`config.mk`:
```
export PLATFORM = asap7
export DESIGN_NAME = datapath_controller
export DESIGN_NICKNAME = d
export VERILOG_FILES = /design/src/rtl/datapath_ctrl_pkg.sv /design/src/rtl/datapath_controller_decoder.sv /design/src/rtl/datapath_controller.sv
export SDC_FILE = /design/constraint.sdc
export NUM_CORES = 1
export LEC_CHECK = 0
export BUFFER_PORTS_ARGS = -buffer_cell BUFx2_ASAP7_75t_R
export CORE_MARGIN = 1
export CORE_UTILIZATION = 30
export CORNER = TC
export CTS_CLUSTER_DIAMETER = 40
export DETAILED_ROUTE_END_ITERATION = 10
export PLACE_DENSITY = 0.62
export SLEW_MARGIN = 20
export SYNTH_ARGS = -nofsm -noshare
export SYNTH_HDL_FRONTEND = slang
export SYNTH_SLANG_ARGS = --single-unit
```
`constraint.sdc`:
```
# times in ps, capacitances in fF
create_clock -name clk -period 350 [get_ports clk]
set_clock_uncertainty 10 [all_clocks]
set_input_delay 35 -clock clk [delete_from_list [all_inputs] [get_ports clk]]
set_output_delay 35 -clock clk [all_outputs]
set_load 2 [all_outputs]
```
`src/rtl/datapath_ctrl_pkg.sv`:
```
// Shared encodings and decoded-instruction layout for the datapath controller.
// Latency: n/a (types, constants and pure functions only).
// Backpressure: n/a.
package datapath_ctrl_pkg;

  // Controller states, one datapath stage per cycle
  typedef enum logic [2:0] {
    S_WAIT      = 3'd0,
    S_DECODE    = 3'd1,
    S_WRITE_IMM = 3'd2,
    S_GET_A     = 3'd3,
    S_GET_B     = 3'd4,
    S_ALU       = 3'd5,
    S_WRITE_REG = 3'd6
  } state_t;

  // Instruction classes (IR[15:13])
  localparam logic [2:0] OPC_MOV = 3'b110;
  localparam logic [2:0] OPC_ALU = 3'b101;

  // Sub-operations (IR[12:11]); ADD/AND pass straight through to ALUop
  localparam logic [1:0] OP_MOV_IMM = 2'b10;
  localparam logic [1:0] OP_MOV_REG = 2'b00;
  localparam logic [1:0] OP_CMP     = 2'b01;
  localparam logic [1:0] OP_MVN     = 2'b11;

  // Writeback mux selects
  localparam logic [1:0] VSEL_C    = 2'b00;
  localparam logic [1:0] VSEL_IMM8 = 2'b10;

  // ALU operations forced by the controller (others come from op)
  localparam logic [1:0] ALU_ADD  = 2'b00;
  localparam logic [1:0] ALU_NOTB = 2'b11;

  // Decoded view of the instruction register
  typedef struct packed {
    logic [2:0]  opcode;
    logic [1:0]  op;
    logic [2:0]  rn;
    logic [2:0]  rd;
    logic [1:0]  sh;
    logic [2:0]  rm;
    logic [15:0] sximm5;
    logic [15:0] sximm8;
  } ir_fields_t;

  function automatic logic [15:0] sext8(input logic [7:0] v);
    return {{8{v[7]}}, v};
  endfunction

  function automatic logic [15:0] sext5(input logic [4:0] v);
    return {{11{v[4]}}, v};
  endfunction

endpackage

```
`src/rtl/datapath_controller_decoder.sv`:
```
// Splits the instruction register into fields and sign-extended immediates.
// Latency: combinational, zero cycles.
// Backpressure: none; output follows IR continuously.
module instruction_decoder
  import datapath_ctrl_pkg::*;
(
  input  logic [15:0] ir,
  output ir_fields_t  fields
);

  // Pure field extraction; immediates are sign-extended from the low IR bits
  always_comb begin
    fields.opcode = ir[15:13];
    fields.op     = ir[12:11];
    fields.rn     = ir[10:8];
    fields.rd     = ir[7:5];
    fields.sh     = ir[4:3];
    fields.rm     = ir[2:0];
    fields.sximm5 = sext5(ir[4:0]);
    fields.sximm8 = sext8(ir[7:0]);
  end

endmodule

```
`src/rtl/datapath_controller.sv`:
```
// Sequences datapath control enables for one latched 16-bit instruction, one stage per cycle.
// Latency: s edge to w=1 is 2 (MOV imm), 4 (MOV reg/MVN/CMP), 5 (ADD/AND), 1 (unsupported) cycles.
// Backpressure: w=0 while busy; load and s are ignored outside WAIT.
module datapath_controller
  import datapath_ctrl_pkg::*;
(
  input  logic        clk,
  input  logic        reset,
  input  logic [15:0] in,
  input  logic        load,
  input  logic        s,
  output logic        w,
  output logic [2:0]  readnum,
  output logic [2:0]  writenum,
  output logic        write,
  output logic [1:0]  vsel,
  output logic        loada,
  output logic        loadb,
  output logic        loadc,
  output logic        loads,
  output logic        asel,
  output logic        bsel,
  output logic [1:0]  shift,
  output logic [1:0]  ALUop,
  output logic [15:0] sximm8,
  output logic [15:0] sximm5
);

  state_t      state;
  state_t      next_state;
  logic [15:0] ir;
  ir_fields_t  f;

  instruction_decoder u_dec (
    .ir     (ir),
    .fields (f)
  );

  assign sximm8 = f.sximm8;
  assign sximm5 = f.sximm5;

  // State register
  always_ff @(posedge clk or posedge reset) begin
    if (reset) state <= S_WAIT;
    else       state <= next_state;
  end

  // Instruction register: loads only while idle, so a busy sequence never sees IR change
  always_ff @(posedge clk or posedge reset) begin
    if (reset)                         ir <= '0;
    else if (state == S_WAIT && load)  ir <= in;
  end

  // Next-state and Moore outputs; every control is 0 unless its stage asserts it
  always_comb begin
    next_state = state;
    w          = 1'b0;
    readnum    = 3'd0;
    writenum   = 3'd0;
    write      = 1'b0;
    vsel       = VSEL_C;
    loada      = 1'b0;
    loadb      = 1'b0;
    loadc      = 1'b0;
    loads      = 1'b0;
    asel       = 1'b0;
    bsel       = 1'b0;
    shift      = 2'b00;
    ALUop      = ALU_ADD;
    case (state)
      S_WAIT: begin
        w = 1'b1;
        if (s) next_state = S_DECODE;
      end
      S_DECODE: begin
        if (f.opcode == OPC_MOV && f.op == OP_MOV_IMM)      next_state = S_WRITE_IMM;
        else if (f.opcode == OPC_MOV && f.op == OP_MOV_REG) next_state = S_GET_B;
        else if (f.opcode == OPC_ALU && f.op == OP_MVN)     next_state = S_GET_B;
        else if (f.opcode == OPC_ALU)                       next_state = S_GET_A;
        else                                                next_state = S_WAIT;
      end
      S_WRITE_IMM: begin
        writenum   = f.rn;
        vsel       = VSEL_IMM8;
        write      = 1'b1;
        next_state = S_WAIT;
      end
      S_GET_A: begin
        readnum    = f.rn;
        loada      = 1'b1;
        next_state = S_GET_B;
      end
      S_GET_B: begin
        readnum    = f.rm;
        loadb      = 1'b1;
        next_state = S_ALU;
      end
      S_ALU: begin
        shift = f.sh;
        // Single-operand forms zero the A input so the ALU passes (or inverts) B
        if (f.opcode == OPC_MOV) begin
          asel  = 1'b1;
          ALUop = ALU_ADD;
        end else if (f.op == OP_MVN) begin
          asel  = 1'b1;
          ALUop = ALU_NOTB;
        end else begin
          ALUop = f.op;
        end
        // CMP only updates status flags and never writes back
        if (f.opcode == OPC_ALU && f.op == OP_CMP) begin
          loads      = 1'b1;
          next_state = S_WAIT;
        end else begin
          loadc      = 1'b1;
          next_state = S_WRITE_REG;
        end
      end
      S_WRITE_REG: begin
        writenum   = f.rd;
        vsel       = VSEL_C;
        write      = 1'b1;
        next_state = S_WAIT;
      end
      default: next_state = S_WAIT;
    endcase
  end

endmodule

```
==> results of run 1 <==
==> worst max path at each step <==
| stage | cells after the start | start | slack [ps] | to |
|---|---|---|---|---|
| 2_1_floorplan | 4 | state[1] | 120 | ir[10] |
| 3_3_place_gp | 4 | state[2] | 85 | readnum[1] |
| 3_5_place_dp | 4 | state[2] | 81 | readnum[0] |
| 4_1_cts | 4 | state[2] | 24 | readnum[2] |
| 5_1_grt | 4 | state[2] | 14 | readnum[2] |
| 6_report | 4 | state[2] | 26 | readnum[2] |
==> layer usage <==
| metal | vias to the layer above | share of wire (%) | GRT usage, % | routed length [um] |
|---|---|---|---|---|
| M1 | 590 | - | - | - |
| M2 | 749 | 38 | 11.6 | 164 |
| M3 | 104 | 47 | 10.5 | 200 |
| M4 | 36 | 10 | 2.29 | 43 |
| M5 | 0 | 5.1 | 1.95 | 22 |
| M6 | 0 | 0 | 0 | 0 |
| M7 | - | 0 | 0 | 0 |
==> registers in the layout, indices dropped and copies added, names as in the netlist <==
| name | count |
|---|---|
| ir | 16 |
| state | 3 |
==> stage by stage <==
step           util [%]  worst slack [ps]  hold WS (ps)  std cells
2_1_floorplan         -               120          35.7        173
3_3_place_gp       39.1              84.8          52.3        259
3_5_place_dp       39.1              81.2          52.3        259
4_1_cts            41.6              23.8          3.26        279
5_1_grt            41.6              13.8          1.97        279
6_report           41.6              25.6          3.00        279
==> power breakdown <==
group | total (mW) | internal, mW | switching [mW] | leakage [nW]
logic | 0.291 | 0.142 | 0.149 | 14.4
registers | 0.142 | 0.110 | 0.0319 | 3.49
clock network | 0.0320 | 0.0117 | 0.0203 | 0.273
total | 0.465 | 0.264 | 0.201 | 18.2
==> critical path, cell delays in order, from the launching register on <==
cell and delay, ps:
DFFASRHQNx1 98, BUFx3 42, OR3x1 48, OAI22x1 19, BUFx2 26
==> cell usage in the layout, fill, tap and decap left out <==
cell,synthesis,final
BUFx2,36,89
DFFASRHQNx1,19,19
TIEHIx1,1,19
INVx1,18,18
OA21x2,18,18
AO21x1,14,14
NAND2x1,8,8
OA211x2,6,6
OR3x1,6,6
AND2x2,5,5
AND3x1,4,4
OAI22x1,3,3
AOI21x1,2,2
TIELOx1,1,2
AND3x4,1,1
NAND2x2,1,1
INVx2,1,1
OR2x2,1,1
AND4x2,1,1
OR4x2,1,1
OR5x1,1,1
AND5x1,1,1
NOR2x1,1,1
BUFx3,4,1
==> kinds of logic (layout without fill, tap and decap cells) <==
group,count (synthesis),count (layout),synth area share (%)
flops,19,19,38.8
compound gates,43,43,23.9
buf+inv,59,109,20.6
other cells,2,21,0.472
simple gates,31,31,16.2
==> what timing repair did <==
action	in CTS	in global routing
hold endpoints to repair	16	0
setup endpoints to repair	0	0
hold buffers	16	0
==> layout make-up <==
cell class / instances / share of cell area (%)
multi-input cells: 74 / 30.2
flip-flops and latches: 19 / 29.3
repair buffers: 86 / 25.5
well taps: 56 / 6.64
tie cells: 21 / 3.73
inverters: 19 / 3.44
clock buffers: 4 / 1.18
==> impl_metrics.ini, run 1 <==
[cells_and_area]
finish.instance_area_um2 = 24.6
areaGrowthSynthToFinish_pct = 32.7
filler_cell_count = 343
layout-drive-gt1-share_pct = 56.1
multi_input_area_um2 = 7.44
layout.area.seq_um2 = 7.20
antenna_cells = 0
final_nets = 244

[hold_path]
hold_path_depth = 2
worstHoldPathType = primary input to flop
hp-start = s
holdPathEnd = state[0]

[power_and_ir_drop]
p_leak_nw = 18.2
p_per_area_mw_per_mm2 = 18900
vdd_ir_drop_max_v = 0.00311
p_total_mw = 0.465

[logic_synthesis]
synth-async-reset-ratio_pct = 100
synthesis.instances = 154
synth.cells.most_frequent = BUFx2 (36), DFFASRHQNx1 (19), INVx1 (18), OA21x2 (18), AO21x1 (14)
netlist.area_leader.share_pct = 38.8
ys.flop_type = DFFASRHQNx1
netlist-cell-type-count = 24
syn_area_cell_um2 = 0.120
yosys.cell_count.top_type = BUFx2
synth.cell_area_um2 = 18.5
synth.yosys.warnings = 1
ys_top_cells_by_area = DFFASRHQNx1 (39%), BUFx2 (14%), OA21x2 (9.9%)
synth.yosys.seq_area_share_pct = 38.8
postSynthRegisterBits = 19
synth.largest_area_cell = DFFASRHQNx1

[timing]
max_freq_mhz = 3080
setup-violations-final = 0
unrepaired_setup_endpoints_after_global_routing = no
totalNegativeSetupSlack_ps = 0
hold_viol_final = 0
tightestPinTransition_ps = 162
final_max_slew_viol_count = 0
min_period_ps = 324
relSlewSlack_pct = 49.4
timing.final.crit_share_pct = 92.7

[setup_path]
r2r.worst_path.cells = 3
regToRegSetupSlack_ps = 83
critPathCaptureType = primary output
critical_path_peak_fanout = 11
worst-endpoint-arrival_ps = 279
path_class = flop to primary output
crit_required_ps = 305
regToRegStartpoint = state[2]
rr_endpoint = ir[13]
critical_path.startpoint_type = flop

[route]
routedWlPerCell_um = 1.54
antenna_violating_nets_post_route = 0
vias = 1479
via_per_inst = 5.30
drt-pass1-iter-count = 2
post-route-drc-count = 0
number_of_violations_reported_at_the_end_of_detailed_routing_iteration_0 = 11
finalWirelength_um = 430

[clock_network]
clkSlewWorstSetupHoldPaths_ps = 35
tritoncts_clock_tree = done
post_cts_resize_count = 0
clock-sinks = 19
cts_buffers = 3
h_tree_depth_reported_by_cts = 1
source_to_sink_clock_delay_at_the_later_pin_of_the_worst_skew_pair_ps = 47
clockBufferDepth = 2
post-cts-setup-buffers = 0
clockRootBuffer = BUFx2

[floorplan]
row_count = 28
pin_count = 72
fp.dieArea_um2 = 97.3
die_w_um = 9.86
core_area_um2 = 59.2
dieHeight_um = 9.86
initial_utilization_pct = 31.3

[run_status]
run_status = completed

[grt]
grt_start_max_net_pins = 20
gr-total-overflow = 0
grt_pass1_wl_um = 682
grt_pass1_vias = 1472
groute.usage.overall_pct = 5.38

[run]
max-cap-violations = 0

[placement]
gpl.final_weighted_congestion = 0.506
place.port_buffers = 69
postPlaceCellArea_um2 = 23.2
hpwl_um = 344
Power figures use the tool's default switching activity.
==> run 2: changes to the inputs <==
==> constraint.sdc (replaced) <==
# times in ps, capacitances in fF
create_clock -name clk -period 305 [get_ports clk]
set_clock_uncertainty 10 [all_clocks]
set_input_delay 30.5 -clock clk [delete_from_list [all_inputs] [get_ports clk]]
set_output_delay 30.5 -clock clk [all_outputs]
set_load 2 [all_outputs]
==> impl_metrics.ini, run 2 (same netlist as run 1, synthesis figures left out) <==
[cells_and_area]
top_regs = ir (16), state (3)
register_bank_with_the_most_flops = ir
final_nets = 253
areaGrowthSynthToFinish_pct = 36.9
layout-drive-gt1-share_pct = 57.8
layout.area.seq_um2 = 7.20
multi_input_area_um2 = 7.44
highest_count_cells_in_the_layout_ignoring_fill_and_taps = BUFx2 (89), DFFASRHQNx1 (19), TIEHIx1 (19), INVx1 (18), OA21x2 (18)
filler_cell_count = 341
finish.instance_area_um2 = 25.4
largest_reg_flops = 16
leading_cell_type_in_the_layout_fill_and_taps_excluded = BUFx2
antenna_cells = 0

[setup_path]
regToRegStartpoint = state[2]
regToRegSetupSlack_ps = 45
crit_required_ps = 265
path_class = flop to primary output
worst-endpoint-arrival_ps = 252
critPathCaptureType = primary output
rr_endpoint = ir[7]
r2r.worst_path.cells = 4
critical_path_peak_fanout = 7
critical_path.startpoint_type = flop

[grt]
groute.usage.overall_pct = 5.36
grt_pass1_vias = 1439
grt_start_max_net_pins = 20
gr-total-overflow = 0
grt_pass1_wl_um = 678

[route]
drt-m2-wl_um = 163
drt-pass1-iter-count = 2
antenna_violating_nets_post_route = 0
post-route-drc-count = 0
wl_m3_um = 194
route.m4.wl_um = 47
number_of_violations_reported_at_the_end_of_detailed_routing_iteration_0 = 10
via_per_inst = 5.27
finalWirelength_um = 426
vias = 1518
routedWlPerCell_um = 1.48

[clock_network]
h_tree_depth_reported_by_cts = 1
source_to_sink_clock_delay_at_the_later_pin_of_the_worst_skew_pair_ps = 49
cts_buffers = 3
clock-sinks = 19
clkSlewWorstSetupHoldPaths_ps = 37
post_cts_resize_count = 0
clockRootBuffer = BUFx2
tritoncts_clock_tree = done
clockBufferDepth = 2

[power_and_ir_drop]
p_per_area_mw_per_mm2 = 21700
vdd_ir_drop_max_v = 0.00385
p_leak_nw = 19.5
power_frac_clock_pct = 6.8
p_total_mw = 0.551
power.combinational.fraction_pct = 64.8
p_sw_share_pct = 42.9
switching_component_of_the_power_mw = 0.237
internal_power_mw = 0.314
relative_contribution_of_sequential_cells_to_total_power_pct = 28.5

[placement]
gpl.final_weighted_congestion = 0.516
place.port_buffers = 69
hpwl_um = 336
postPlaceCellArea_um2 = 23.2

[floorplan]
row_count = 28
core_area_um2 = 59.2
die_w_um = 9.86
fp.dieArea_um2 = 97.3
dieHeight_um = 9.86
initial_utilization_pct = 31.3
pin_count = 72

[timing]
timing.final.crit_share_pct = 96.0
final_max_slew_viol_count = 0
tightestPinTransition_ps = 164
final.hold.worst_slack_ps = 3.10
totalNegativeSetupSlack_ps = 0
relSlewSlack_pct = 48.6
hold_viol_final = 0
min_period_ps = 293
setup-violations-final = 0
max_freq_mhz = 3420

[hold_path]
holdPathEnd = ir[11]
hp-start = in[11]
hold_path_depth = 3
worstHoldPathType = primary input to flop

[run_status]
run_status = completed

[run]
max-cap-violations = 0
run 2: cell types whose count changed in the layout (fill, tap and decap cells not counted):
cell and change:
BUFx3 +8, INVx4 +1
run 2: what timing repair did:
action                                  in CTS  in global routing
gates cloned                                 0                  0
endpoints found under the setup margin       9                  7
endpoints found under the hold margin       17                  0
setup buffers                                5                  3
hold buffers                                17                  0
run 2: power groups by stage:
| stage | Sequential [mW] | Clock (mW) | Combinational, mW |
|---|---|---|---|
| floorplan | 0.154 | 0 | 0.305 |
| global placement | 0.165 | 0 | 0.333 |
| detailed placement | 0.165 | 0 | 0.334 |
| CTS | 0.158 | 0.0378 | 0.353 |
| global route | 0.159 | 0.0399 | 0.375 |
| finish | 0.157 | 0.0373 | 0.357 |
run 2: critical path, cell delays in order (launching register included):
cell	delay (ps)
DFFASRHQNx1	86
INVx1	27
AND3x1	40
AND3x1	28
BUFx2	21
run 2: metrics by stage:
step                std cells  utilization, %  setup WS, ps
floorplan                 173               -          74.9
global placement          259            39.1          52.6
detailed placement        259            39.1          50.0
CTS                       285            42.5        0.0410
global route              288            42.9        -0.238
finish                    288            42.9          12.3
run 2: worst max path at each step:
stage / slack, ps / endpoint / start
floorplan: 75 / ir[10] / state[1]
global placement: 53 / ir[7] / state[2]
detailed placement: 50 / ir[5] / state[2]
CTS: 0.04 / readnum[0] / state[1]
global route: -0.2 / ALUop[0] / state[2]
finish: 12 / ALUop[0] / state[2]
run 2: cell type report:
cell class	instances	area share, %
inverters	19	3.33
flip-flops and latches	19	28.4
clock inverters	1	0.344
repair buffers	95	27.8
tie cells	21	3.62
clock buffers	3	0.861
well taps	56	6.43
multi-input cells	74	29.3
run 2: routing by layer:
layer / up-vias / part of all wire [%] / GRT usage (%)
M7: - / 0 / 0
M6: 0 / 0 / 0
M5: 0 / 4.9 / 1.52
M4: 35 / 11 / 2.83
M3: 109 / 46 / 10.2
M2: 766 / 38 / 11.6
M1: 608 / - / -
==> run 3: changes to the inputs <==
--- a/config.mk
+++ b/config.mk
@@ -7,12 +7,12 @@
 export LEC_CHECK = 0
 export BUFFER_PORTS_ARGS = -buffer_cell BUFx2_ASAP7_75t_R
 export CORE_MARGIN = 1
-export CORE_UTILIZATION = 30
+export CORE_UTILIZATION = 47
 export CORNER = TC
 export CTS_CLUSTER_DIAMETER = 40
 export DETAILED_ROUTE_END_ITERATION = 10
-export PLACE_DENSITY = 0.62
-export SLEW_MARGIN = 20
+export PLACE_DENSITY = 0.86
+export SLEW_MARGIN = 40
 export SYNTH_ARGS = -nofsm -noshare
 export SYNTH_HDL_FRONTEND = slang
 export SYNTH_SLANG_ARGS = --single-unit
==> impl_metrics.ini, run 3 (same netlist as run 1, synthesis figures left out) <==
[run_status]
run_status = completed

[floorplan]
row_count = 22
pin_count = 72
die_w_um = 8.28
fp.dieArea_um2 = 68.6
initial_utilization_pct = 50.3
core_area_um2 = 36.9
dieHeight_um = 8.28

[clock_network]
cts_buffers = 3
post_cts_resize_count = 0
h_tree_depth_reported_by_cts = 1
clock-sinks = 19
source_to_sink_clock_delay_at_the_later_pin_of_the_worst_skew_pair_ps = 45
clockRootBuffer = BUFx2
clkSlewWorstSetupHoldPaths_ps = 32
clockBufferDepth = 2
tritoncts_clock_tree = done

[grt]
gr-total-overflow = 0
grt_start_max_net_pins = 20
grt_pass1_vias = 1429
grt_pass1_wl_um = 649
groute.usage.overall_pct = 7.47

[setup_path]
worst-endpoint-arrival_ps = 256
regToRegStartpoint = state[2]
critical_path_peak_fanout = 9
critPathCaptureType = primary output
regToRegSetupSlack_ps = 40
path_class = flop to primary output
crit_required_ps = 265
critical_path.startpoint_type = flop
cp-startpoint = state[2]

[route]
finalWirelength_um = 414
post-route-drc-count = 0
drt-pass1-iter-count = 3
via_per_inst = 5.60
vias = 1541
wl_m3_um = 195
route.m4.wl_um = 59
antenna_violating_nets_post_route = 0
number_of_violations_reported_at_the_end_of_detailed_routing_iteration_0 = 9
drt-m2-wl_um = 139
routedWlPerCell_um = 1.51

[timing]
final_max_slew_viol_count = 0
finalWorstSetupSlack_ps = 8.39
relSlewSlack_pct = 50.8
max_freq_mhz = 3370
final.hold.worst_slack_ps = 3.09
setup-violations-final = 0
hold_viol_final = 0
min_period_ps = 297
unrepaired_setup_endpoints_after_global_routing = no
timing.final.crit_share_pct = 97.2
totalNegativeSetupSlack_ps = 0
tightestPinTransition_ps = 157

[cells_and_area]
layout-drive-gt1-share_pct = 57.6
top_regs = ir (16), state (3)
highest_count_cells_in_the_layout_ignoring_fill_and_taps = BUFx2 (88), DFFASRHQNx1 (19), TIEHIx1 (19), INVx1 (18), OA21x2 (18)
antenna_cells = 0
leading_cell_type_in_the_layout_fill_and_taps_excluded = BUFx2
largest_reg_flops = 16
fin_cells = 275
register_bank_with_the_most_flops = ir
areaGrowthSynthToFinish_pct = 35.3
final_nets = 252

[hold_path]
worstHoldPathType = primary input to flop
hp-start = s

[power_and_ir_drop]
power_frac_clock_pct = 8.4
p_leak_nw = 19.7
p_per_area_mw_per_mm2 = 22400
vdd_ir_drop_max_v = 0.00621
power.combinational.fraction_pct = 63.4
switching_component_of_the_power_mw = 0.235
p_total_mw = 0.561
relative_contribution_of_sequential_cells_to_total_power_pct = 28.2
internal_power_mw = 0.326
p_sw_share_pct = 41.9

[placement]
place_worst_setup_slack_ps = 51.1
hpwl_um = 325
numPlacedInstances = 247
place.port_buffers = 69
gpl.final_weighted_congestion = 0.488

[run]
max-cap-violations = 0
run 3: cell count changes in the layout (fill, tap and decap cells not counted):
cell / delta
BUFx10: +1
BUFx2: -1
INVx4: -1
run 3: power by group through the flow:
stage                     Sequential (mW)  Clock [mW]  Combinational [mW]
after CTS                           0.162      0.0475               0.338
final                               0.158      0.0469               0.356
after global routing                0.161      0.0500               0.374
after floorplan                     0.154           0               0.305
after detailed placement            0.165           0               0.334
after global placement              0.164           0               0.329
run 3: timing repair:
| item | in CTS | in global routing |
|---|---|---|
| setup endpoints to repair | 0 | 10 |
| hold buffers | 16 | 0 |
| hold endpoints to repair | 16 | 0 |
| setup buffers | 0 | 8 |
run 3: layer usage:
metal	up-vias	global-route usage (%)	part of all wire, %
M7	-	0	0
M6	0	0	0
M5	0	1.98	4.6
M4	29	3.66	14
M3	116	15.6	47
M2	790	15.1	34
M1	606	-	-
run 3: final timing paths:
path,cells past startpoint,endpoint
worst min register to register,2,ir[8]
worst max-delay path,4,ALUop[1]
worst max register to register,5,ir[10]
min in group asynchronous,2,ir[0]
max in group asynchronous,2,state[1]
worst min-delay path,2,state[0]
run 3: area by class of cell:
class                           count  area (um2)
Fill cell                         202        11.8
Tie cell                           21       0.919
Timing Repair Buffer               94        6.98
Clock buffer                        4       0.423
Inverter                           19       0.846
Multi-Input combinational cell     74        7.44
Sequential cell                    19        7.20
Tap cell                           44        1.28
run 3: critical path: stages, from the launching register on:
cell         delay [ps]
DFFASRHQNx1          91
INVx1                28
AND3x1               42
AND3x1               28
BUFx2                21
run 3: per-stage QoR:
stage               area (um2)  utilization [%]
floorplan                 19.4                -
CTS                       24.4             66.1
finish                    25.1             68.0
detailed placement        22.8             61.8
global route              25.1             68.0
global placement          22.8             61.8
